Note: the PDK is modified. The flow below ran on ASAP7 with modified .lib files, in which the cells' delays, pin capacitances and power were randomly rescaled. The results are therefore not those of the original ASAP7. The other PDK files (.lef, .gds, wire RC) are unchanged.

File: config.mk
export PLATFORM = asap7
export DESIGN_NAME = datapath_seq_flat
export DESIGN_NICKNAME = d
export VERILOG_FILES = /design/src/rtl/datapath_seq_if.sv /design/src/rtl/datapath_seq.sv /design/src/flat_wrapper.sv
export SDC_FILE = /design/constraint.sdc
export NUM_CORES = 1
export LEC_CHECK = 0
export ABC_AREA = 1
export BUFFER_PORTS_ARGS = -buffer_cell BUFx2_ASAP7_75t_R
export CORE_MARGIN = 0.5
export CORE_UTILIZATION = 55
export CORNER = TC
export DETAILED_ROUTE_END_ITERATION = 8
export PLACE_DENSITY = 0.83
export SLEW_MARGIN = 20
export SYNTH_ARGS = -nofsm -noshare
export SYNTH_HDL_FRONTEND = slang
export SYNTH_SLANG_ARGS = --single-unit
export TC_NLDM_LIB_FILES = /design/modified/asap7sc7p5t_AO_RVT_TT_nldm_211120.lib /design/modified/asap7sc7p5t_INVBUF_RVT_TT_nldm_220122.lib /design/modified/asap7sc7p5t_OA_RVT_TT_nldm_211120.lib /design/modified/asap7sc7p5t_SIMPLE_RVT_TT_nldm_211120.lib /design/modified/asap7sc7p5t_SEQ_RVT_TT_nldm_220123.lib
File: constraint.sdc
# times in ps, capacitances in fF
create_clock -name clk -period 720 [get_ports clk]
set_input_delay 144 -clock clk [delete_from_list [all_inputs] [get_ports clk]]
set_output_delay 144 -clock clk [all_outputs]
set_load 3 [all_outputs]
File: src/rtl/datapath_seq_if.sv
// Instruction/result bus between the decoder sequencer and datapath_seq.
interface datapath_seq_if #(
    parameter int unsigned WIDTH    = 16,
    parameter int unsigned NREGS    = 8,
    parameter int unsigned PC_WIDTH = 9
);
    localparam int unsigned RW = (NREGS > 1) ? $clog2(NREGS) : 1;

    logic                op_valid;
    logic                op_ready;
    logic [1:0]          op_kind;
    logic [1:0]          alu_op;
    logic [1:0]          shift;
    logic [RW-1:0]       rn;
    logic [RW-1:0]       rm;
    logic [RW-1:0]       rd;
    logic                asel;
    logic                bsel;
    logic                wb_en;
    logic                loads;
    logic [WIDTH-1:0]    sximm5;
    logic [WIDTH-1:0]    sximm8;
    logic [WIDTH-1:0]    mdata;
    logic [PC_WIDTH-1:0] PC;
    logic                done;
    logic [WIDTH-1:0]    out;
    logic                N;
    logic                V;
    logic                Z;

    // Decoder side: offers instructions, observes results.
    modport master (
        output op_valid, op_kind, alu_op, shift, rn, rm, rd,
               asel, bsel, wb_en, loads, sximm5, sximm8, mdata, PC,
        input  op_ready, done, out, N, V, Z
    );

    // Datapath side.
    modport slave (
        input  op_valid, op_kind, alu_op, shift, rn, rm, rd,
               asel, bsel, wb_en, loads, sximm5, sximm8, mdata, PC,
        output op_ready, done, out, N, V, Z
    );
endinterface

File: src/rtl/datapath_seq.sv
// Self-sequencing datapath: register file, A/B operand registers, shifter,
// 4-function ALU, result register C and N/V/Z flags. One instruction at a
// time is accepted over op_valid/op_ready and walked through READ/EXEC/WB.
module datapath_seq #(
    parameter int unsigned WIDTH    = 16,
    parameter int unsigned NREGS    = 8,
    parameter int unsigned PC_WIDTH = 9
) (
    input  logic          clk,
    input  logic          reset_n,
    datapath_seq_if.slave bus
);
    localparam int unsigned RW  = (NREGS > 1) ? $clog2(NREGS) : 1;
    localparam int unsigned MSB = WIDTH - 1;

    localparam logic [1:0] K_ALU  = 2'd0;
    localparam logic [1:0] K_IMM  = 2'd1;
    localparam logic [1:0] K_MEM  = 2'd2;

    localparam logic [1:0] OP_ADD = 2'b00;
    localparam logic [1:0] OP_SUB = 2'b01;
    localparam logic [1:0] OP_AND = 2'b10;

    localparam logic [1:0] SH_LSL = 2'b01;
    localparam logic [1:0] SH_LSR = 2'b10;
    localparam logic [1:0] SH_ASR = 2'b11;

    typedef enum logic [1:0] {
        S_IDLE = 2'd0,
        S_READ = 2'd1,
        S_EXEC = 2'd2,
        S_WB   = 2'd3
    } state_t;

    // Latched instruction; wval is the writeback source for IMM/MEM/LINK,
    // chosen at accept so the raw sximm8/mdata/PC need not be kept.
    typedef struct packed {
        logic [1:0]       kind;
        logic [1:0]       alu_op;
        logic [1:0]       shift;
        logic [RW-1:0]    rn;
        logic [RW-1:0]    rm;
        logic [RW-1:0]    rd;
        logic             asel;
        logic             bsel;
        logic             wb_en;
        logic             loads;
        logic [WIDTH-1:0] sximm5;
        logic [WIDTH-1:0] wval;
    } cmd_t;

    state_t           state_q;
    state_t           state_d;
    cmd_t             cmd_q;
    cmd_t             cmd_in;
    logic [WIDTH-1:0] regs [NREGS];
    logic [WIDTH-1:0] a_q;
    logic [WIDTH-1:0] b_q;
    logic [WIDTH-1:0] c_q;
    logic             n_q;
    logic             v_q;
    logic             z_q;
    logic             done_q;
    logic             ready_q;

    logic             accept_c;
    logic             load_ab_c;
    logic             load_c_c;
    logic             load_flags_c;
    logic             reg_we_c;
    logic [WIDTH-1:0] reg_wdata_c;
    logic             done_d;
    logic             ready_d;

    logic [WIDTH-1:0] b_sh_c;
    logic [WIDTH-1:0] a_op_c;
    logic [WIDTH-1:0] b_op_c;
    logic [WIDTH-1:0] alu_c;
    logic             alu_v_c;

    // Command capture: gather the bus fields and pick the writeback source.
    always_comb begin
        cmd_in        = '0;
        cmd_in.kind   = bus.op_kind;
        cmd_in.alu_op = bus.alu_op;
        cmd_in.shift  = bus.shift;
        cmd_in.rn     = bus.rn;
        cmd_in.rm     = bus.rm;
        cmd_in.rd     = bus.rd;
        cmd_in.asel   = bus.asel;
        cmd_in.bsel   = bus.bsel;
        cmd_in.wb_en  = bus.wb_en;
        cmd_in.loads  = bus.loads;
        cmd_in.sximm5 = bus.sximm5;
        case (bus.op_kind)
            K_IMM:   cmd_in.wval = bus.sximm8;
            K_MEM:   cmd_in.wval = bus.mdata;
            default: cmd_in.wval = WIDTH'(bus.PC);
        endcase
    end

    // State register.
    always_ff @(posedge clk or negedge reset_n) begin
        if (!reset_n) begin
            state_q <= S_IDLE;
        end else begin
            state_q <= state_d;
        end
    end

    // Next-state: ALU ops take READ/EXEC, the load-style ops go straight to WB.
    always_comb begin
        state_d = state_q;
        case (state_q)
            S_IDLE: begin
                if (bus.op_valid) begin
                    state_d = (bus.op_kind == K_ALU) ? S_READ : S_WB;
                end
            end
            S_READ:  state_d = S_EXEC;
            S_EXEC:  state_d = S_WB;
            S_WB:    state_d = S_IDLE;
            default: state_d = S_IDLE;
        endcase
    end

    // Output/control decode: datapath enables plus next values of done/op_ready.
    always_comb begin
        accept_c     = 1'b0;
        load_ab_c    = 1'b0;
        load_c_c     = 1'b0;
        load_flags_c = 1'b0;
        reg_we_c     = 1'b0;
        reg_wdata_c  = cmd_q.wval;
        done_d       = (state_d == S_WB);
        ready_d      = (state_d == S_IDLE);
        case (state_q)
            S_IDLE: accept_c = bus.op_valid;
            S_READ: load_ab_c = 1'b1;
            S_EXEC: begin
                load_c_c     = 1'b1;
                load_flags_c = cmd_q.loads;
            end
            S_WB: begin
                if (cmd_q.kind == K_ALU) begin
                    reg_we_c    = cmd_q.wb_en;
                    reg_wdata_c = c_q;
                end else begin
                    reg_we_c = 1'b1;
                end
            end
            default: ;
        endcase
    end

    // Shifter on B, operand selection and ALU with signed-overflow detect.
    always_comb begin
        case (cmd_q.shift)
            SH_LSL:  b_sh_c = {b_q[MSB-1:0], 1'b0};
            SH_LSR:  b_sh_c = {1'b0, b_q[MSB:1]};
            SH_ASR:  b_sh_c = {b_q[MSB], b_q[MSB:1]};
            default: b_sh_c = b_q;
        endcase
        a_op_c  = cmd_q.asel ? '0 : a_q;
        b_op_c  = cmd_q.bsel ? cmd_q.sximm5 : b_sh_c;
        alu_v_c = 1'b0;
        case (cmd_q.alu_op)
            OP_ADD: begin
                alu_c   = a_op_c + b_op_c;
                alu_v_c = (a_op_c[MSB] == b_op_c[MSB]) && (alu_c[MSB] != a_op_c[MSB]);
            end
            OP_SUB: begin
                alu_c   = a_op_c - b_op_c;
                alu_v_c = (a_op_c[MSB] != b_op_c[MSB]) && (alu_c[MSB] != a_op_c[MSB]);
            end
            OP_AND:  alu_c = a_op_c & b_op_c;
            default: alu_c = ~b_op_c;
        endcase
    end

    // Command register, handshake outputs, operand/result registers and flags.
    always_ff @(posedge clk or negedge reset_n) begin
        if (!reset_n) begin
            cmd_q   <= '0;
            a_q     <= '0;
            b_q     <= '0;
            c_q     <= '0;
            n_q     <= 1'b0;
            v_q     <= 1'b0;
            z_q     <= 1'b0;
            done_q  <= 1'b0;
            ready_q <= 1'b1;
        end else begin
            done_q  <= done_d;
            ready_q <= ready_d;
            if (accept_c) begin
                cmd_q <= cmd_in;
            end
            if (load_ab_c) begin
                a_q <= regs[cmd_q.rn];
                b_q <= regs[cmd_q.rm];
            end
            if (load_c_c) begin
                c_q <= alu_c;
            end
            if (load_flags_c) begin
                n_q <= alu_c[MSB];
                v_q <= alu_v_c;
                z_q <= (alu_c == '0);
            end
        end
    end

    // Register file; a reset mid-instruction abandons the pending write.
    always_ff @(posedge clk or negedge reset_n) begin
        if (!reset_n) begin
            for (int unsigned i = 0; i < NREGS; i++) begin
                regs[i] <= '0;
            end
        end else if (reg_we_c) begin
            regs[cmd_q.rd] <= reg_wdata_c;
        end
    end

    assign bus.op_ready = ready_q;
    assign bus.done     = done_q;
    assign bus.out      = c_q;
    assign bus.N        = n_q;
    assign bus.V        = v_q;
    assign bus.Z        = z_q;
endmodule

File: src/flat_wrapper.sv
// flat-port wrapper written by rule: the top's interface ports become plain ports
module datapath_seq_flat 
#(
    parameter int unsigned WIDTH    = 16,
    parameter int unsigned NREGS    = 8,
    parameter int unsigned PC_WIDTH = 9
)
  (clk, reset_n, bus_op_valid, bus_op_kind, bus_alu_op, bus_shift, bus_rn, bus_rm, bus_rd, bus_asel, bus_bsel, bus_wb_en, bus_loads, bus_sximm5, bus_sximm8, bus_mdata, bus_PC, bus_op_ready, bus_done, bus_out, bus_N, bus_V, bus_Z);
  datapath_seq_if #(.WIDTH(WIDTH), .NREGS(NREGS), .PC_WIDTH(PC_WIDTH)) bus_i ();
  input  logic clk;
  input  logic reset_n;
  input wire logic [$bits(bus_i.op_valid)-1:0] bus_op_valid;
  input wire logic [$bits(bus_i.op_kind)-1:0] bus_op_kind;
  input wire logic [$bits(bus_i.alu_op)-1:0] bus_alu_op;
  input wire logic [$bits(bus_i.shift)-1:0] bus_shift;
  input wire logic [$bits(bus_i.rn)-1:0] bus_rn;
  input wire logic [$bits(bus_i.rm)-1:0] bus_rm;
  input wire logic [$bits(bus_i.rd)-1:0] bus_rd;
  input wire logic [$bits(bus_i.asel)-1:0] bus_asel;
  input wire logic [$bits(bus_i.bsel)-1:0] bus_bsel;
  input wire logic [$bits(bus_i.wb_en)-1:0] bus_wb_en;
  input wire logic [$bits(bus_i.loads)-1:0] bus_loads;
  input wire logic [$bits(bus_i.sximm5)-1:0] bus_sximm5;
  input wire logic [$bits(bus_i.sximm8)-1:0] bus_sximm8;
  input wire logic [$bits(bus_i.mdata)-1:0] bus_mdata;
  input wire logic [$bits(bus_i.PC)-1:0] bus_PC;
  output wire logic [$bits(bus_i.op_ready)-1:0] bus_op_ready;
  output wire logic [$bits(bus_i.done)-1:0] bus_done;
  output wire logic [$bits(bus_i.out)-1:0] bus_out;
  output wire logic [$bits(bus_i.N)-1:0] bus_N;
  output wire logic [$bits(bus_i.V)-1:0] bus_V;
  output wire logic [$bits(bus_i.Z)-1:0] bus_Z;
  assign bus_i.op_valid = bus_op_valid;
  assign bus_i.op_kind = bus_op_kind;
  assign bus_i.alu_op = bus_alu_op;
  assign bus_i.shift = bus_shift;
  assign bus_i.rn = bus_rn;
  assign bus_i.rm = bus_rm;
  assign bus_i.rd = bus_rd;
  assign bus_i.asel = bus_asel;
  assign bus_i.bsel = bus_bsel;
  assign bus_i.wb_en = bus_wb_en;
  assign bus_i.loads = bus_loads;
  assign bus_i.sximm5 = bus_sximm5;
  assign bus_i.sximm8 = bus_sximm8;
  assign bus_i.mdata = bus_mdata;
  assign bus_i.PC = bus_PC;
  assign bus_op_ready = bus_i.op_ready;
  assign bus_done = bus_i.done;
  assign bus_out = bus_i.out;
  assign bus_N = bus_i.N;
  assign bus_V = bus_i.V;
  assign bus_Z = bus_i.Z;
  datapath_seq #(.WIDTH(WIDTH), .NREGS(NREGS), .PC_WIDTH(PC_WIDTH)) u_core (.clk(clk), .reset_n(reset_n), .bus(bus_i));
endmodule
File: asap7_excerpts/config.mk
# Excerpt of asap7/config.mk
# A value set with ?= is a default, which the design's own settings replace.
export DONT_USE_CELLS          = *x1p*_ASAP7* *xp*_ASAP7*
export DONT_USE_CELLS          += SDF* ICG*
export IO_PLACER_H             ?= M4
export IO_PLACER_V             ?= M5
export MIN_ROUTING_LAYER       ?= M2
export MIN_CLK_ROUTING_LAYER   ?= M4
export MAX_ROUTING_LAYER       ?= M7
File: asap7_excerpts/tech.lef
# Excerpt of asap7/lef/asap7_tech_1x_201209.lef
LAYER M1
  TYPE ROUTING ;
  DIRECTION VERTICAL ;
  PITCH 0.036 ;
  WIDTH 0.018 ;
END M1
LAYER M2
  TYPE ROUTING ;
  DIRECTION HORIZONTAL ;
  WIDTH 0.018 ;
  PITCH 0.045 0.036 ;
END M2
LAYER M3
  TYPE ROUTING ;
  DIRECTION VERTICAL ;
  PITCH 0.036 ;
  WIDTH 0.018 ;
END M3
LAYER M4
  TYPE ROUTING ;
  DIRECTION HORIZONTAL ;
  PITCH 0.048 ;
  WIDTH 0.024 ;
END M4
LAYER M5
  TYPE ROUTING ;
  DIRECTION VERTICAL ;
  PITCH 0.048 ;
  WIDTH 0.024 ;
END M5
LAYER M6
  TYPE ROUTING ;
  DIRECTION HORIZONTAL ;
  PITCH 0.064 ;
  WIDTH 0.032 ;
END M6
LAYER M7
  TYPE ROUTING ;
  DIRECTION VERTICAL ;
  PITCH 0.064 ;
  WIDTH 0.032 ;
  TYPE ROUTING ;
  DIRECTION VERTICAL ;
END M7
# Excerpt of asap7/lef/asap7sc7p5t_28_R_1x_220121a.lef
SITE asap7sc7p5t
  CLASS CORE ;
  SIZE 0.054 BY 0.270 ;
END asap7sc7p5t
File: asap7_excerpts/setRC.tcl
# Excerpt of asap7/setRC.tcl
# Resistance in kohm and capacitance in fF, per um of wire. Final timing uses extracted values instead.
set_layer_rc -layer M2 -resistance 4.62311E-02 -capacitance 1.84542E-01
set_layer_rc -layer M3 -resistance 3.63251E-02 -capacitance 1.53955E-01
set_layer_rc -layer M4 -resistance 2.03083E-02 -capacitance 1.89434E-01
set_layer_rc -layer M5 -resistance 1.93005E-02 -capacitance 1.71593E-01
set_layer_rc -layer M6 -resistance 1.18619E-02 -capacitance 1.76146E-01
set_layer_rc -layer M7 -resistance 1.25311E-02 -capacitance 1.47030E-01
set_wire_rc -signal -resistance 3.23151E-02 -capacitance 1.73323E-01
set_wire_rc -clock -resistance 5.13971E-02 -capacitance 1.44549E-01
File: asap7_excerpts/modified/cells.lib
/* modified .lib: these are not the original PDK's values */
/* An excerpt, not the whole library; the values are the modified ones that the flow read. It holds,
   for a selection of cell families, the type with the most instances after synthesis of the first
   run. Some cells of the worst setup path after synthesis of the first run are included. Delay
   tables are given for some arcs of that path, cut to the rows and columns near its slews and
   loads. Where several tables fit an arc's edges, the slowest sets its delay; tables that set no
   delay on this path are left out. The other tables are samples, cut to their first index points.
   Units and nominal conditions, the same in each file, are given once. Other cells, attributes and
   tables are omitted. */
/* /design/modified/asap7sc7p5t_AO_RVT_TT_nldm_211120.lib (modified) */
library (asap7sc7p5t_AO_RVT_TT_nldm_211120) {
  delay_model : table_lookup;
  capacitive_load_unit (1,ff);
  leakage_power_unit : "1pW";
  time_unit : "1ps";
  voltage_unit : "1V";
  nom_voltage : 0.7;
  lu_table_template (delay_template_7x7_x1) {
    variable_1 : input_net_transition;
    variable_2 : total_output_net_capacitance;
  }
  power_lut_template (power_template_7x7_x1) {
    variable_1 : input_transition_time;
    variable_2 : total_output_net_capacitance;
  }
  cell (AO21x1_ASAP7_75t_R) {
    area : 0.08748;
    leakage_power () {
      value : 206.266;
    }
    pin (Y) {
      direction : output;
      function : "(A1 * A2) + (B)";
      internal_power () {
        related_pin : "B";
        when : "(!A1 * !A2)";
        rise_power (power_template_7x7_x1) {
          index_1 ("5, 10, 20");
          index_2 ("0.72, 1.44, 2.88");
          values ( \
            "0.057611, 0.0599218, 0.0618136", \
            "0.0552398, 0.0574201, 0.0593815", \
            "0.0529165, 0.054754, 0.0572291" \
          );
        }
      }
    }
    pin (A1) {
      direction : input;
      capacitance : 0.483742;
      rise_capacitance : 0.483742;
      fall_capacitance : 0.476307;
    }
    pin (A2) {
      direction : input;
      capacitance : 0.495917;
      rise_capacitance : 0.495917;
      fall_capacitance : 0.495561;
    }
    pin (B) {
      direction : input;
      capacitance : 0.496541;
      rise_capacitance : 0.491124;
      fall_capacitance : 0.496541;
    }
  }
  cell (AO22x1_ASAP7_75t_R) {
    area : 0.13122;
    pin (Y) {
      direction : output;
      function : "(A1 * A2) + (B1 * B2)";
      timing () {
        related_pin : "A1";
        timing_sense : positive_unate;
        timing_type : combinational;
        when : "(A2 * !B1 * B2)";
        cell_rise (delay_template_7x7_x1) {
          index_1 ("10, 20, 40");
          index_2 ("0.72, 1.44");
          values ( \
            "37.514, 43.5741", \
            "41.4147, 47.4609", \
            "48.1944, 54.3067" \
          );
        }
      }
    }
    pin (A1) {
      direction : input;
      capacitance : 0.324759;
      rise_capacitance : 0.324759;
      fall_capacitance : 0.32428;
    }
    pin (A2) {
      direction : input;
      capacitance : 0.355461;
      rise_capacitance : 0.351705;
      fall_capacitance : 0.355461;
    }
    pin (B1) {
      direction : input;
      capacitance : 0.345331;
      rise_capacitance : 0.345331;
      fall_capacitance : 0.340682;
    }
    pin (B2) {
      direction : input;
      capacitance : 0.368395;
      rise_capacitance : 0.368395;
      fall_capacitance : 0.368218;
    }
  }
}
/* /design/modified/asap7sc7p5t_INVBUF_RVT_TT_nldm_220122.lib (modified) */
library (asap7sc7p5t_INVBUF_RVT_TT_nldm_211120) {
  lu_table_template (delay_template_7x7_x1) {
    variable_1 : input_net_transition;
    variable_2 : total_output_net_capacitance;
  }
  cell (BUFx2_ASAP7_75t_R) {
    area : 0.0729;
    leakage_power () {
      value : 169.168;
    }
    pin (Y) {
      direction : output;
      function : "A";
    }
    pin (A) {
      direction : input;
      capacitance : 0.384681;
      rise_capacitance : 0.384681;
      fall_capacitance : 0.384646;
    }
  }
  cell (BUFx6f_ASAP7_75t_R) {
    area : 0.1458;
    pin (Y) {
      direction : output;
      function : "A";
      timing () {
        related_pin : "A";
        timing_sense : positive_unate;
        timing_type : combinational;
        cell_rise (delay_template_7x7_x1) {
          index_1 ("20, 40, 80");
          index_2 ("5.76, 11.52");
          values ( \
            "23.4601, 27.9555", \
            "28.8221, 33.3669", \
            "36.1503, 40.7742" \
          );
        }
      }
    }
    pin (A) {
      direction : input;
      capacitance : 0.866066;
      rise_capacitance : 0.865217;
      fall_capacitance : 0.866066;
    }
  }
  cell (INVx1_ASAP7_75t_R) {
    area : 0.04374;
    leakage_power () {
      value : 122.27;
    }
    pin (Y) {
      direction : output;
      function : "!A";
      timing () {
        related_pin : "A";
        timing_sense : negative_unate;
        timing_type : combinational;
        cell_rise (delay_template_7x7_x1) {
          index_1 ("20, 40");
          index_2 ("0.72, 1.44");
          values ( \
            "14.8393, 19.5438", \
            "20.0831, 26.4942" \
          );
        }
      }
    }
    pin (A) {
      direction : input;
      capacitance : 0.477345;
      rise_capacitance : 0.477345;
      fall_capacitance : 0.477128;
    }
  }
}
/* /design/modified/asap7sc7p5t_OA_RVT_TT_nldm_211120.lib (modified) */
library (asap7sc7p5t_OA_RVT_TT_nldm_211120) {
  lu_table_template (delay_template_7x7_x1) {
    variable_1 : input_net_transition;
    variable_2 : total_output_net_capacitance;
  }
  cell (OA21x2_ASAP7_75t_R) {
    area : 0.10206;
    leakage_power () {
      value : 480.119;
    }
    pin (Y) {
      direction : output;
      function : "(A1 * B) + (A2 * B)";
    }
    pin (A1) {
      direction : input;
      capacitance : 0.416013;
      rise_capacitance : 0.410359;
      fall_capacitance : 0.416013;
    }
    pin (A2) {
      direction : input;
      capacitance : 0.438668;
      rise_capacitance : 0.437943;
      fall_capacitance : 0.438668;
    }
    pin (B) {
      direction : input;
      capacitance : 0.42949;
      rise_capacitance : 0.42949;
      fall_capacitance : 0.423833;
    }
  }
  cell (OAI21x1_ASAP7_75t_R) {
    area : 0.11664;
    pin (Y) {
      direction : output;
      function : "(!A1 * !A2) + (!B)";
      timing () {
        related_pin : "A2";
        timing_sense : negative_unate;
        timing_type : combinational;
        cell_fall (delay_template_7x7_x1) {
          index_1 ("10, 20, 40");
          index_2 ("0.72, 1.44");
          values ( \
            "12.2615, 15.0856", \
            "14.8996, 18.0875", \
            "18.8432, 22.6941" \
          );
        }
      }
    }
    pin (A1) {
      direction : input;
      capacitance : 0.8343;
      rise_capacitance : 0.8343;
      fall_capacitance : 0.822788;
    }
    pin (A2) {
      direction : input;
      capacitance : 0.714373;
      rise_capacitance : 0.714373;
      fall_capacitance : 0.714317;
    }
    pin (B) {
      direction : input;
      capacitance : 0.938018;
      rise_capacitance : 0.936413;
      fall_capacitance : 0.938018;
    }
  }
}
/* /design/modified/asap7sc7p5t_SIMPLE_RVT_TT_nldm_211120.lib (modified) */
library (asap7sc7p5t_SIMPLE_RVT_TT_nldm_211120) {
  lu_table_template (delay_template_7x7_x1) {
    variable_1 : input_net_transition;
    variable_2 : total_output_net_capacitance;
  }
  power_lut_template (power_template_7x7_x1) {
    variable_1 : input_transition_time;
    variable_2 : total_output_net_capacitance;
  }
  cell (AND3x1_ASAP7_75t_R) {
    area : 0.08748;
    leakage_power () {
      value : 138.041;
    }
    pin (Y) {
      direction : output;
      function : "(A * B * C)";
      timing () {
        related_pin : "A";
        timing_sense : positive_unate;
        timing_type : combinational;
        cell_rise (delay_template_7x7_x1) {
          index_1 ("5, 10, 20");
          index_2 ("0.72, 1.44");
          values ( \
            "34.6071, 40.5832", \
            "36.6544, 42.7053", \
            "41.1829, 47.0598" \
          );
        }
      }
    }
    pin (A) {
      direction : input;
      capacitance : 0.454111;
      rise_capacitance : 0.453609;
      fall_capacitance : 0.454111;
    }
    pin (B) {
      direction : input;
      capacitance : 0.425822;
      rise_capacitance : 0.425822;
      fall_capacitance : 0.416648;
    }
    pin (C) {
      direction : input;
      capacitance : 0.425263;
      rise_capacitance : 0.425263;
      fall_capacitance : 0.415243;
    }
  }
  cell (FAx1_ASAP7_75t_R) {
    area : 0.20412;
    pin (CON) {
      direction : output;
      function : "(!A * !B) + (!A * !CI) + (!B * !CI)";
    }
    pin (SN) {
      direction : output;
      function : "(A * B * !CI) + (A * !B * CI) + (!A * B * CI) + (!A * !B * !CI)";
      timing () {
        related_pin : "CON";
        timing_sense : negative_unate;
        timing_type : combinational_fall;
        when : "(A * B * !CI)";
        cell_fall (delay_template_7x7_x1) {
          index_1 ("40, 80, 160");
          index_2 ("0.72, 1.44");
          values ( \
            "16.6408, 21.0889", \
            "21.6774, 27.799", \
            "28.037, 36.3634" \
          );
        }
      }
    }
    pin (A) {
      direction : input;
      capacitance : 1.75388;
      rise_capacitance : 1.75036;
      fall_capacitance : 1.75388;
    }
    pin (B) {
      direction : input;
      capacitance : 1.91684;
      rise_capacitance : 1.91603;
      fall_capacitance : 1.91684;
    }
    pin (CI) {
      direction : input;
      capacitance : 1.43468;
      rise_capacitance : 1.43261;
      fall_capacitance : 1.43468;
    }
  }
  cell (MAJx2_ASAP7_75t_R) {
    area : 0.13122;
    leakage_power () {
      value : 324.458;
    }
    pin (Y) {
      direction : output;
      function : "(A * B) + (A * C) + (B * C)";
    }
    pin (A) {
      direction : input;
      capacitance : 0.573713;
      rise_capacitance : 0.573364;
      fall_capacitance : 0.573713;
    }
    pin (B) {
      direction : input;
      capacitance : 1.0826;
      rise_capacitance : 1.07402;
      fall_capacitance : 1.0826;
    }
    pin (C) {
      direction : input;
      capacitance : 0.92065;
      rise_capacitance : 0.92065;
      fall_capacitance : 0.919851;
    }
  }
  cell (NAND2x1_ASAP7_75t_R) {
    area : 0.08748;
    leakage_power () {
      value : 187.945;
    }
    pin (Y) {
      direction : output;
      function : "(!A) + (!B)";
      internal_power () {
        related_pin : "B";
        rise_power (power_template_7x7_x1) {
          index_1 ("5, 10");
          index_2 ("0.72, 1.44");
          values ( \
            "0.133788, 0.13911", \
            "0.128524, 0.132694" \
          );
        }
      }
    }
    pin (A) {
      direction : input;
      capacitance : 0.732735;
      rise_capacitance : 0.732735;
      fall_capacitance : 0.705939;
    }
    pin (B) {
      direction : input;
      capacitance : 0.732845;
      rise_capacitance : 0.731744;
      fall_capacitance : 0.732845;
    }
  }
  cell (NAND3x1_ASAP7_75t_R) {
    area : 0.16038;
    pin (Y) {
      direction : output;
      function : "(!A) + (!B) + (!C)";
      timing () {
        related_pin : "B";
        timing_sense : negative_unate;
        timing_type : combinational;
        cell_rise (delay_template_7x7_x1) {
          index_1 ("20, 40");
          index_2 ("0.72, 1.44");
          values ( \
            "19.997, 23.4806", \
            "26.9095, 31.3198" \
          );
        }
      }
    }
    pin (A) {
      direction : input;
      capacitance : 0.957249;
      rise_capacitance : 0.956443;
      fall_capacitance : 0.957249;
    }
    pin (B) {
      direction : input;
      capacitance : 0.932644;
      rise_capacitance : 0.932644;
      fall_capacitance : 0.893306;
    }
    pin (C) {
      direction : input;
      capacitance : 0.89392;
      rise_capacitance : 0.89392;
      fall_capacitance : 0.850867;
    }
  }
  cell (NOR2x1_ASAP7_75t_R) {
    area : 0.08748;
    leakage_power () {
      value : 150.175;
    }
    pin (Y) {
      direction : output;
      function : "(!A * !B)";
      timing () {
        related_pin : "A";
        timing_sense : negative_unate;
        timing_type : combinational;
        cell_fall (delay_template_7x7_x1) {
          index_1 ("10, 20");
          index_2 ("0.72, 1.44");
          values ( \
            "15.5095, 19.165", \
            "20.2183, 24.3117" \
          );
        }
      }
    }
    pin (A) {
      direction : input;
      capacitance : 1.00136;
      rise_capacitance : 0.963743;
      fall_capacitance : 1.00136;
    }
    pin (B) {
      direction : input;
      capacitance : 1.01718;
      rise_capacitance : 1.01718;
      fall_capacitance : 1.01471;
    }
  }
  cell (OR3x1_ASAP7_75t_R) {
    area : 0.08748;
    leakage_power () {
      value : 130.398;
    }
    pin (Y) {
      direction : output;
      function : "(A) + (B) + (C)";
      timing () {
        related_pin : "A";
        timing_sense : positive_unate;
        timing_type : combinational;
        cell_rise (delay_template_7x7_x1) {
          index_1 ("5, 10, 20");
          index_2 ("0.72, 1.44, 2.88");
          values ( \
            "17.9613, 22.0927, 29.9439", \
            "20.2235, 24.3471, 32.2107", \
            "24.1048, 28.2384, 36.1106" \
          );
        }
      }
    }
    pin (A) {
      direction : input;
      capacitance : 0.502783;
      rise_capacitance : 0.502783;
      fall_capacitance : 0.501;
    }
    pin (B) {
      direction : input;
      capacitance : 0.470103;
      rise_capacitance : 0.460482;
      fall_capacitance : 0.470103;
    }
    pin (C) {
      direction : input;
      capacitance : 0.470346;
      rise_capacitance : 0.459827;
      fall_capacitance : 0.470346;
    }
  }
  cell (TIEHIx1_ASAP7_75t_R) {
    area : 0.04374;
    leakage_power () {
      value : 1.42047;
    }
    pin (H) {
      direction : output;
      function : "1";
    }
  }
  cell (XOR2x2_ASAP7_75t_R) {
    area : 0.16038;
    leakage_power () {
      value : 457.053;
    }
    pin (Y) {
      direction : output;
      function : "(A * !B) + (!A * B)";
      timing () {
        related_pin : "A";
        timing_sense : positive_unate;
        timing_type : combinational;
        when : "!B";
        cell_rise (delay_template_7x7_x1) {
          index_1 ("5, 10");
          index_2 ("1.44, 2.88, 5.76");
          values ( \
            "19.4857, 22.7904, 28.4541", \
            "20.5062, 23.8086, 29.4722" \
          );
        }
      }
    }
    pin (A) {
      direction : input;
      capacitance : 0.672211;
      rise_capacitance : 0.612577;
      fall_capacitance : 0.672211;
    }
    pin (B) {
      direction : input;
      capacitance : 0.709583;
      rise_capacitance : 0.709583;
      fall_capacitance : 0.703966;
    }
  }
}
/* /design/modified/asap7sc7p5t_SEQ_RVT_TT_nldm_220123.lib (modified) */
library (asap7sc7p5t_SEQ_RVT_TT_nldm_220123) {
  lu_table_template (delay_template_7x7) {
    variable_1 : input_net_transition;
    variable_2 : total_output_net_capacitance;
  }
  power_lut_template (passive_power_template_7x1) {
    variable_1 : input_transition_time;
  }
  cell (DFFASRHQNx1_ASAP7_75t_R) {
    area : 0.37908;
    leakage_power () {
      value : 409.748;
    }
    pin (QN) {
      direction : output;
      function : "IQN";
      timing () {
        related_pin : "CLK";
        timing_sense : non_unate;
        timing_type : rising_edge;
        cell_fall (delay_template_7x7) {
          index_1 ("5, 10");
          index_2 ("2.88, 5.76, 11.52");
          values ( \
            "84.6923, 101.613, 128.848", \
            "86.8712, 103.792, 131.032" \
          );
        }
      }
    }
    pin (CLK) {
      direction : input;
      capacitance : 0.486044;
      rise_capacitance : 0.486044;
      fall_capacitance : 0.484151;
      internal_power () {
        when : "(!D * !RESETN * !SETN * !QN)";
        rise_power (passive_power_template_7x1) {
          index_1 ("5, 10");
          values ( \
            "0.149528, 0.1479" \
          );
        }
      }
    }
    pin (D) {
      direction : input;
      capacitance : 0.589763;
      rise_capacitance : 0.589763;
      fall_capacitance : 0.586693;
    }
    pin (RESETN) {
      direction : input;
      capacitance : 0.776779;
      rise_capacitance : 0.776779;
      fall_capacitance : 0.77419;
    }
    pin (SETN) {
      direction : input;
      capacitance : 1.13342;
      rise_capacitance : 1.1311;
      fall_capacitance : 1.13342;
    }
    ff (IQN,IQNN) {
      clear : "!SETN";
      clocked_on : "CLK";
      next_state : "!D";
      preset : "!RESETN";
    }
  }
}
Results with the modified .lib:
# The excerpt's cells in the synthesized netlist of the first run
# synth_cell_usage
cell,n,area_um2
NAND2x1,428,37.441
AO21x1,322,28.169
BUFx2,263,19.173
DFFASRHQNx1,234,88.705
INVx1,231,10.104
OA21x2,186,18.983
OAI21x1,92,10.731
NAND3x1,50,8.019
XOR2x2,48,7.698
AND3x1,34,2.974
NOR2x1,27,2.362
MAJx2,22,2.887
AO22x1,21,2.756
BUFx6f,6,0.875
OR3x1,5,0.437
FAx1,2,0.408
TIEHIx1,1,0.044
other types (20),108,14.055
all cells,2080,255.821

# Cell delays on the worst setup path before layout of the first run
# No wires, ideal clock.
# synth_path_start
kind,reg-to-reg
launch_clk_at_ps,0.0
# synth_path_arcs
cell,arc,edges,input_slew_ps,fanout,load_cap_fF,cell_delay_ps,out_arrival_ps
DFFASRHQNx1,CLK->QN,rise->fall,0.0,4,5.01,95.0,95.0
NAND2x2,B->Y,fall->rise,65.1,5,4.37,37.1,132.1
BUFx6f,A->Y,rise->rise,41.6,10,6.93,30.0,162.1
OAI21x1,A2->Y,rise->fall,16.3,1,0.82,14.4,176.5
OAI21x1,A1->Y,fall->rise,22.0,6,3.89,37.9,214.4
INVx1,A->Y,rise->fall,56.3,2,3.83,41.0,255.4
FAx1,B->CON,fall->rise,47.8,2,1.19,34.0,289.4
FAx1,CON->SN,rise->fall,43.0,1,0.48,15.5,304.9
INVx1,A->Y,fall->rise,23.0,1,0.32,12.9,317.8
AO22x1,A1->Y,rise->rise,13.3,1,1.02,41.3,359.1
NOR2x1,B->Y,rise->fall,26.8,1,0.71,19.0,378.1
NAND2x1,A->Y,fall->rise,18.5,1,0.48,16.2,394.3
INVx1,A->Y,rise->fall,15.3,2,1.72,16.4,410.7
NAND2x1,A->Y,fall->rise,19.3,1,0.96,18.8,429.5
NOR2x1,A->Y,rise->fall,19.9,1,0.85,20.9,450.5
NAND3x1,C->Y,fall->rise,20.7,1,1.02,24.1,474.6
NOR2x1,B->Y,rise->fall,26.6,1,0.89,20.3,494.9
NAND3x1,B->Y,fall->rise,23.9,1,1.02,22.9,517.7
NOR2x1,B->Y,rise->fall,28.8,1,0.96,21.4,539.1
NAND3x1,A->Y,fall->rise,22.2,1,0.71,17.4,556.5
OAI21x1,A2->Y,rise->fall,24.5,1,0.59,15.2,571.7
# synth_path_end
t_arrival_ps,571.7
t_required_ps,710.1
path_slack_ps,138.4

Results with the modified .lib:
==> results.md, run 1 <==
* Cell area after synthesis at 256 sq um
* Reg clk slew, reported paths at 15 ps
* Most frequent cell after synthesis: NAND2x1
* Vias per inst at 7.68
* Fraction of registers with async set/reset at 1.00
* Multi-input logic area at 134 sq um
* Reg2reg path depth at 20
* Drt total wl at 5.63 mm
* Synth top area share at 0.347
* Number of global-route vias before repair at 16312
* Hold_buf cts at 0
* Routed wl M4 at 808 um
* Most frequent cells after synthesis: NAND2x1, AO21x1, BUFx2
* WP data arrival at 745 ps
* RSZ-0062 raised after global routing: no
* Area leader, netlist: DFFASRHQNx1
* Setup bufs post-CTS at 0
* Setup Skew at 9.37 ps
* HP Class: input port to asynchronous set/reset pin
* Main synth FF type: DFFASRHQNx1
* Yosys cell types at 37
* Nets@finish at 2266
* Seq/Total Area, Yosys at 0.347
* Period Utilization, post-route at 0.926
* Die span in x at 22.6 um
* Routed wire per std cell at 2.39 um
* Final setup vio count at 0
* Latest clock arrival within the worst-skew pair at 92 ps
* Pre-CTS WS at 72.0 ps
* Simple-gate share of the synthesized area at 0.215
* Hold_ws at 54.0 ps
* M3 routed WL at 2.82 mm
* CTS max path bufs at 3
* Compound-Gate Fraction of Synth Area at 0.265
* XOR/XNOR Fraction of Synth Area at 0.0315
* Overall die height at 22.6 um
* Via count at 18062
* Worst-Margin Slew at 217 ps
* Area grow syn2layout at 4.69%
* Max cap viols at 0
* CTS sink count at 234
* Post-detail-place hpwl at 3.94 mm
* Leak at 328 nW
* Synth Warn # at 1
* M2 wire length at 1.84 mm
* Peak VDD IR at 6.40 mV
* Largest net degree at the start of global routing at 101
* # IOs at 100
* Number of fill cells at 2208
* Resize count post-CTS at 0
* Root buffer cell: BUFx8
* Port Buffers at 99
* Adder-Cell Fraction of Synth Area at 0.0129
* Crit start category: register
* Final min period at 667 ps
* Final Max Slew Viols at 0
* Routed Antenna Nets at 0
* Gr usage total at 0.132
* Num CTS Buffers at 18
* H-tree levels at 1
* CP Capture Type: register
* Synth Register Bits at 234
* First-pass DRT Iterations at 4
* GPL Wtd Cong at 0.606
* Top cells by area, synth: DFFASRHQNx1, NAND2x1, AO21x1, BUFx2, OA21x2
* DRC at 0
* Cells after Synth at 2080
* Max_slew headroom at 0.323
* Global route overflow at 0
* 1st-iter DRT viols at 463
* Max Fclk at 1500 MHz
* Worst-path fanout max at 14
* CORE AREA at 458 sq um
* Syn_area_per_cell at 0.123 sq um
* Setup_tns at 0 ps
* FF/Latch Area at 88.7 sq um
* Share of cells above drive strength 1 at 0.208
* Crit Path Class: register to register
* Initial Utilization at 0.558
* First-pass GRT wire length at 8.65 mm
* P per Cell Area at 9240 nW/um^2
* Main combinational cell family by area after synthesis: compound AO/OA/AOI/OAI gates
* Ant. Diodes at 0
* Final Worst Setup Slack at 53.4 ps
* Number of hold violations in the final report at 0
* Fin util at 0.584
* Outcome: finished, final reports clean
* Required @ worst endpoint at 799 ps
* Rows at 79
* CTS tree: built
* Die area at 509 sq um
[registers in the layout, indices dropped and copies added, names as in the netlist]
name	flops
u_core.a_q	16
u_core.b_q	16
u_core.bus.N	1
u_core.bus.V	1
u_core.bus.Z	1
u_core.bus.done	1
u_core.bus.op_ready	1
u_core.bus.out	16
u_core.cmd_q	51
u_core.regs	128
u_core.state_q	2
[per-layer routing]
metal,GRT usage,vias to the layer above,share of wire
M1,-,6537,-
M2,0.322,9902,0.33
M3,0.275,1467,0.50
M4,0.0279,152,0.14
M5,0.0217,4,0.027
M6,0,0,0.00089
M7,0,-,0
[cells by family (layout without fill, tap and decap cells)]
logic type / Yosys count / after routing
xor+xnor: 50 / 50
buf+inv: 526 / 407
fa+ha+maj: 24 / 24
compound gates: 676 / 676
flops: 234 / 234
simple gates: 569 / 569
other cells: 1 / 234
[where the power goes]
group	switching [mW]	internal [mW]	total [mW]
combinational	1.04	0.653	1.69
sequential	0.160	0.374	0.535
clock	0.145	0.106	0.251
[metrics by stage]
step	cells	instance area (sq um)	power [mW]
floorplan	2313	266	2.05
global placement	2323	261	2.17
detailed placement	2323	261	2.20
CTS	2352	268	2.46
global route	2352	268	2.58
finish	2352	268	2.48
[layout make-up]
class	count	share of cell area
clock inverters	11	0.00539
multi-input cells	1319	0.501
clock buffers	18	0.0199
tie cells	234	0.0382
inverters	247	0.0422
well taps	158	0.0172
repair buffers	131	0.0447
flip-flops and latches	234	0.331
[critical path, cell delays in order, from the launching register on]
cell	delay (ps)
DFFASRHQNx1	112
NAND2x2	70
INVx3	37
NAND2x1	28
NAND2x2	20
NAND3x1	23
INVx1	24
FAx1	47
INVx1	14
AO22x1	43
NOR2x1	20
NAND2x1	17
INVx1	18
NAND2x1	20
NOR2x1	22
NAND3x1	27
NOR2x1	22
NAND3x1	25
NOR2x1	23
NAND3x1	18
OAI21x1	16
[final timing paths]
path | startpoint | end | slack (ps)
setup / recovery | u_core.cmd_q[46]$_DFFE_PN0P_ | u_core.bus.Z$_DFFE_PN0P_ | 53
hold / removal | reset_n | u_core.regs[54]$_DFFE_PN0P_ | 54
setup reg to reg | u_core.cmd_q[46]$_DFFE_PN0P_ | u_core.bus.Z$_DFFE_PN0P_ | 53
hold reg to reg | u_core.a_q[15]$_DFFE_PN0P_ | u_core.a_q[15]$_DFFE_PN0P_ | 74
max in group asynchronous | reset_n | u_core.bus.out[8]$_DFFE_PN0P_ | 488
min in group clk | u_core.a_q[15]$_DFFE_PN0P_ | u_core.a_q[15]$_DFFE_PN0P_ | 74
[placed cells by master, fill, tap and decap left out]
cell and n:
AND3x1 34, NOR3x1 1, INVx5 1, DFFASRHQNx1 234, MAJx2 22, AOI22x1 7, NAND3x2 2, NOR2x1 27
NOR2x2 1, OR3x1 5, AO22x1 21, BUFx8 4, INVx3 10, TIEHIx1 234, AND2x2 1, FAx1 2
BUFx6f 32, OAI22x1 13, OR2x2 3, CKINVDCx20 1, NAND2x1 428, NAND2x2 17, AO21x1 322, BUFx2 98
INVx1 230, AOI21x1 26, XOR2x1 2, CKINVDCx6p67 1, AO221x1 9, NAND3x1 50, INVx2 12, BUFx16f 15
OA21x2 186, INVx4 3, OAI21x1 92, XOR2x2 48
(Power assumes the default switching activity.)
==> run 2, diff against run 1 <==
--- a/config.mk
+++ b/config.mk
@@ -8,11 +8,12 @@
 export ABC_AREA = 1
 export BUFFER_PORTS_ARGS = -buffer_cell BUFx2_ASAP7_75t_R
 export CORE_MARGIN = 0.5
-export CORE_UTILIZATION = 55
+export CORE_UTILIZATION = 60
 export CORNER = TC
 export DETAILED_ROUTE_END_ITERATION = 8
-export PLACE_DENSITY = 0.83
-export SLEW_MARGIN = 20
+export GPL_TIMING_DRIVEN = 0
+export PLACE_DENSITY = 0.88
+export SLEW_MARGIN = 25
 export SYNTH_ARGS = -nofsm -noshare
 export SYNTH_HDL_FRONTEND = slang
 export SYNTH_SLANG_ARGS = --single-unit
Results with the modified .lib:
==> results.md, run 2 (synthesized netlist as in run 1, its figures left out) <==
* Die area at 469 sq um (-8.0%)
* Pre-CTS WS at 82.7 ps (+10.7 ps)
* DRC at 0 (unchanged)
* Latest clock arrival within the worst-skew pair at 103 ps (+11 ps)
* Crit Path Class: register to register
* Period Utilization, post-route at 0.899 (-0.0269)
* Slowest stage cell, crit path: DFFASRHQNx1
* Max_slew headroom at 0.475 (+0.152)
* Number of fill cells at 2135 (-3.3%)
* Via count at 19717 (+9.2%)
* Top reg by flops: u_core.regs
* Area grow syn2layout at 12.0%
* Gr usage total at 0.169 (+0.0367)
* Final setup vio count at 0 (unchanged)
* Root buffer cell: BUFx4
* Required @ worst endpoint at 810 ps (+11 ps)
* Share of cells above drive strength 1 at 0.293 (+0.0848)
* Worst path bufs/invs at 4 (unchanged)
* Rows at 76 (-3.8%)
* Top delay family on crit path: simple AND/OR/NAND/NOR gates
* First-pass DRT Iterations at 6 (+2)
* Max reg flops at 128 (unchanged)
* Final min period at 647 ps (-19.4 ps)
* Global route overflow at 0 (unchanged)
* # IOs at 100 (unchanged)
* M2 wire length at 1.94 mm (+5.5%)
* Overall die height at 21.6 um (-4.1%)
* Number of hold violations in the final report at 0 (unchanged)
* Max cap viols at 0 (unchanged)
* Peak VDD IR at 4.60 mV (-28%)
* Resize count post-CTS at 0 (unchanged)
* Drt total wl at 6.50 mm (+15%)
* Outcome: finished, final reports clean
* GPL Wtd Cong at 0.653 (+7.6%)
* Ant. Diodes at 0 (unchanged)
* P per Cell Area at 9440 nW/um^2 (+2.2%)
* Crit start category: register
* WP data arrival at 738 ps (-8 ps)
* Hold_buf cts at 0 (unchanged)
* Most frequent cells in the layout: NAND2x1, BUFx2, AO21x1
* M3 routed WL at 3.35 mm (+18%)
* Hold_ws at 37.1 ps (-16.9 ps)
* CORE AREA at 422 sq um (-7.9%)
* Final Max Slew Viols at 0 (unchanged)
* R2r setup slk at 73 ps (+19 ps)
* CTS tree: built
* Leak at 350 nW (+6.7%)
* CTS max path bufs at 3 (unchanged)
* Die span in x at 21.6 um (-4.1%)
* Max incr delay on CP at 104 ps (-8 ps)
* First-pass GRT wire length at 9.65 mm (+12%)
* Post-detail-place hpwl at 5.05 mm (+28%)
* Max Fclk at 1540 MHz (+3.0%)
* 1st-iter DRT viols at 587 (+27%)
* RSZ-0062 raised after global routing: no
* CTS sink count at 234 (unchanged)
* Port Buffers at 98 (-1.0%)
* Fin util at 0.679 (+0.0944)
* Critical Path Most Common Cell: NOR2x1
* H-tree levels at 2 (+1)
* Routed Antenna Nets at 0 (unchanged)
* Routed wire per std cell at 2.47 um (+3.2%)
* Largest registers: u_core.regs x128, u_core.cmd_q x51
* Initial Utilization at 0.606 (+0.0479)
* Number of global-route vias before repair at 17525 (+7.4%)
* Setup Skew at 8.61 ps (-0.762 ps)
* Reg clk slew, reported paths at 14 ps (-2 ps)
* Worst-path fanout max at 10 (-4)
* Setup bufs post-CTS at 0 (unchanged)
* CP Capture Type: register
* Nets@finish at 2536 (+12%)
* Worst-Margin Slew at 168 ps (-48.5 ps)
* Vias per inst at 7.50 (-2.3%)
* Largest net degree at the start of global routing at 63 (-38%)
* Commonest non-fill, non-tap cell in the layout: NAND2x1
* HP Class: input port to asynchronous set/reset pin
* Num CTS Buffers at 39 (+21)
* Routed wl M4 at 1.02 mm (+26%)
* Cell Chain, Critical Path: NAND2x2 -> BUFx6f -> OAI21x1 -> OAI21x1 -> INVx1 -> FAx1 -> INVx1 -> AO22x1 -> NOR2x1 -> NAND2x1 -> INVx1 -> NAND2x1 -> NOR2x1 -> NAND3x1 -> NOR2x1 -> NAND3x1 -> NOR2x1 -> NAND3x1 -> OAI21x1
* Final Worst Setup Slack at 72.7 ps (+19.4 ps)
==> run 2: where the power goes <==
group | switching [mW] | internal (mW) | leakage [nW] | total (mW)
clock network | 0.146 | 0.115 | 13.6 | 0.261
logic | 1.14 | 0.759 | 277 | 1.90
registers | 0.173 | 0.375 | 59.1 | 0.548
total | 1.46 | 1.25 | 350 | 2.70
==> run 2: cell type report <==
type                       instances  area, sq um  area share
buffer                           279         21.6      0.0754
clock buffer                      39         6.46      0.0225
clock inverter                    24         1.37     0.00478
inverter                         247         11.3      0.0393
multi-input combinational       1319          134       0.468
sequential                       234         88.7       0.310
tap                              152         4.43      0.0155
tie                              234         10.2      0.0357
timing repair buffer             101         8.21      0.0287
==> run 2: worst paths after layout <==
path                                              startpoint  cells after the start                            end
worst max-delay path            u_core.cmd_q[45]$_DFFE_PN0P_                     19       u_core.bus.Z$_DFFE_PN0P_
min in group clk                                   bus_PC[5]                      3    u_core.cmd_q[5]$_DFFE_PN0P_
worst min-delay path                                 reset_n                      1   u_core.regs[107]$_DFFE_PN0P_
max in group asynchronous                            reset_n                      4  u_core.bus.out[7]$_DFFE_PN0P_
worst max register to register  u_core.cmd_q[45]$_DFFE_PN0P_                     19       u_core.bus.Z$_DFFE_PN0P_
worst min register to register     u_core.a_q[0]$_DFFE_PN0P_                      1      u_core.a_q[0]$_DFFE_PN0P_
==> run 2: per-stage QoR <==
step / std cells / instance area (sq um) / setup TNS, ps / power, mW
after floorplan: 2313 / 266 / 0 / 2.05
after global placement: 2563 / 278 / -112 / 2.36
after detailed placement: 2566 / 279 / 0 / 2.40
after CTS: 2629 / 286 / 0 / 2.67
after global routing: 2629 / 286 / 0 / 2.80
final: 2629 / 286 / 0 / 2.70
==> run 2: worst reg2reg max path, stage delays in order, from the launching register on <==
cell,delay [ps]
DFFASRHQNx1,104
NAND2x2,42
BUFx6f,32
OAI21x1,19
OAI21x1,44
INVx1,47
FAx1,56
INVx1,15
AO22x1,43
NOR2x1,20
NAND2x1,20
INVx1,20
NAND2x1,21
NOR2x1,22
NAND3x1,26
NOR2x1,21
NAND3x1,26
NOR2x1,24
NAND3x1,19
OAI21x1,16
==> run 2: routing by layer <==
metal / track usage / part of all wire / up-vias
M1: - / - / 7089
M2: 0.391 / 0.30 / 10634
M3: 0.364 / 0.51 / 1769
M4: 0.0405 / 0.16 / 213
M5: 0.0292 / 0.028 / 12
M6: 0 / 0.0011 / 0
M7: 0 / 0 / -
==> run 3, diff against run 2 <==
--- a/config.mk
+++ b/config.mk
@@ -13,6 +13,7 @@
 export DETAILED_ROUTE_END_ITERATION = 8
 export GPL_TIMING_DRIVEN = 0
 export PLACE_DENSITY = 0.88
+export RECOVER_POWER = 25
 export SLEW_MARGIN = 25
 export SYNTH_ARGS = -nofsm -noshare
 export SYNTH_HDL_FRONTEND = slang
Results with the modified .lib:
==> results.md, run 3 (synthesized netlist as in run 1, its figures left out) <==
* Outcome: complete, but fails checks
* Failing checks: max-slew violations
* Reg2reg start: u_core.cmd_q[45]$_DFFE_PN0P_
* Gate power share at 0.701 (about the same)
* Layout Cells excl Fill at 2629 (unchanged)
* Crit start category: register
* CP Capture Type: register
* Num CTS Buffers at 39 (unchanged)
* 1st-iter DRT viols at 586 (-0.17%)
* Max reg flops at 128 (unchanged)
* Max_slew headroom at -0.0365 (-0.511)
* Multi-input logic area at 134 sq um (unchanged)
* Setup_tns at 0 ps (unchanged)
* Share of cells above drive strength 1 at 0.293 (unchanged)
* Leak at 349 nW (-0.37%)
* Worst-Margin Slew at 332 ps (+164 ps)
* Commonest non-fill, non-tap cell in the layout: NAND2x1
* Post-placement cell count at 2566 (unchanged)
* Gr usage total at 0.169 (unchanged)
* Reg clk slew, reported paths at 14 ps (about the same)
* Final Worst Setup Slack at 75.1 ps (+2.34 ps)
* CP endpoint: u_core.bus.Z$_DFFE_PN0P_
* Rows at 76 (unchanged)
* Internal at 1.25 mW (about the same)
* Routed Antenna Nets at 0 (unchanged)
* Die span in x at 21.6 um (unchanged)
* FF/Latch Area at 88.7 sq um (unchanged)
* Seq pwr share at 0.203 (about the same)
* Area grow syn2layout at 11.8%
* Required @ worst endpoint at 810 ps (about the same)
* Routed wire per std cell at 2.47 um (-0.15%)
* P per Cell Area at 9450 nW/um^2 (about the same)
* Via count at 19566 (-0.77%)
* Peak VDD IR at 4.63 mV (+0.48%)
* WP data arrival at 735 ps (-3 ps)
* Worst-path fanout max at 10 (unchanged)
* Pwr Total at 2.70 mW (-0.16%)
* R2r setup slk at 75 ps (+2 ps)
* CORE AREA at 422 sq um (unchanged)
* Hold_ws at 73.0 ps (+35.9 ps)
* Clk pwr share at 0.097 (about the same)
* First-pass GRT wire length at 9.65 mm (unchanged)
* Largest net degree at the start of global routing at 63 (unchanged)
* Max cap viols at 0 (unchanged)
* Final setup vio count at 0 (unchanged)
* Nets@finish at 2536 (unchanged)
* Critical Path Start: u_core.cmd_q[45]$_DFFE_PN0P_
* H-tree levels at 2 (unchanged)
* Switch Pwr at 1.45 mW (-0.27%)
* CTS tree: built
* DRC at 0 (unchanged)
* Number of global-route vias before repair at 17525 (unchanged)
* Resize count post-CTS at 0 (unchanged)
* Overall die height at 21.6 um (unchanged)
* Max Fclk at 1550 MHz (+0.36%)
* Pre-CTS WS at 82.7 ps (unchanged)
* Top reg by flops: u_core.regs
* Global route overflow at 0 (unchanged)
* First-pass DRT Iterations at 7 (+1)
* Ant. Diodes at 0 (unchanged)
* Most frequent cells in the layout: NAND2x1, BUFx2, AO21x1
* Port Buffers at 98 (unchanged)
* Number of hold violations in the final report at 0 (unchanged)
* Crit Path Class: register to register
* Final min period at 645 ps (-2.34 ps)
* Period Utilization, post-route at 0.896 (-0.00325)
* Final Max Slew Viols at 32 (+32)
* Post-detail-place hpwl at 5.05 mm (unchanged)
* Drt total wl at 6.49 mm (-0.15%)
* Worst r2r dst: u_core.bus.Z$_DFFE_PN0P_
* Root buffer cell: BUFx4
* Sw Share at 0.537 (-0.000591)
* GPL Wtd Cong at 0.653 (unchanged)
* Largest registers: u_core.regs x128, u_core.cmd_q x51
* Hold_buf cts at 0 (unchanged)
* Initial Utilization at 0.606 (unchanged)
* Setup Skew at 9.36 ps (+0.756 ps)
* Vias per inst at 7.44 (-0.77%)
* Reg2reg path depth at 19 (unchanged)
* Setup bufs post-CTS at 0 (unchanged)
* CTS sink count at 234 (unchanged)
* # IOs at 100 (unchanged)
* HP Class: input port to register
* Die area at 469 sq um (unchanged)
* RSZ-0062 raised after global routing: no
* Latest clock arrival within the worst-skew pair at 103 ps (about the same)
* Number of fill cells at 2138 (+0.14%)
* CTS max path bufs at 3 (unchanged)
## run 3: cell count changes in the layout (fill, tap and decap cells not counted)
cell     before  now
BUFx2       360  363
BUFx8        35   34
BUFx16f       3    1
## run 3: power by group through the flow
stage	logic, mW	clock network (mW)	registers, mW
6_report	1.89	0.261	0.547
5_1_grt	1.97	0.276	0.554
4_1_cts	1.87	0.261	0.540
3_5_place_dp	1.86	0	0.541
3_3_place_gp	1.82	0	0.540
2_1_floorplan	1.55	0	0.497
## run 3: worst min path at each step
stage	start	end	cells past startpoint
floorplan	u_core.a_q[0]$_DFFE_PN0P_	u_core.a_q[0]$_DFFE_PN0P_	1
global placement	u_core.a_q[7]$_DFFE_PN0P_	u_core.a_q[7]$_DFFE_PN0P_	1
detailed placement	u_core.a_q[4]$_DFFE_PN0P_	u_core.a_q[4]$_DFFE_PN0P_	1
CTS	reset_n	u_core.regs[107]$_DFFE_PN0P_	1
global route	bus_PC[5]	u_core.cmd_q[5]$_DFFE_PN0P_	3
finish	bus_PC[5]	u_core.cmd_q[5]$_DFFE_PN0P_	3
## run 3: worst max-delay path, cell delays in order (launching register included)
cell and delay (ps):
DFFASRHQNx1 104, NAND2x2 42, BUFx6f 32, OAI21x1 16, OAI21x1 44, INVx1 46
FAx1 56, INVx1 14, AO22x1 43, NOR2x1 20, NAND2x1 20, INVx1 20
NAND2x1 21, NOR2x1 22, NAND3x1 26, NOR2x1 21, NAND3x1 26, NOR2x1 24
NAND3x1 19, OAI21x1 16
## run 3: per-stage QoR
stage / instance area, sq um / util
after floorplan: 266 / -
after global placement: 278 / 0.658
after detailed placement: 279 / 0.660
after CTS: 286 / 0.679
after global routing: 286 / 0.677
final: 286 / 0.677
## run 3: layout make-up
cell class                      instances  area share
Inverter                              247      0.0394
Multi-Input combinational cell       1319       0.469
Tap cell                              152      0.0155
Clock inverter                         24     0.00479
Buffer                                279      0.0756
Tie cell                              234      0.0358
Timing Repair Buffer                  101      0.0266
Sequential cell                       234       0.310
Clock buffer                           39      0.0226
## run 3: routing by layer
| layer | up-vias | GRT usage | wire (um) |
|---|---|---|---|
| M1 | 7089 | - | - |
| M4 | 207 | 0.0405 | 1020 |
| M6 | 0 | 0 | 13 |
| M7 | - | 0 | 0 |
| M2 | 10567 | 0.391 | 1920 |
| M3 | 1695 | 0.364 | 3350 |
| M5 | 8 | 0.0292 | 177 |
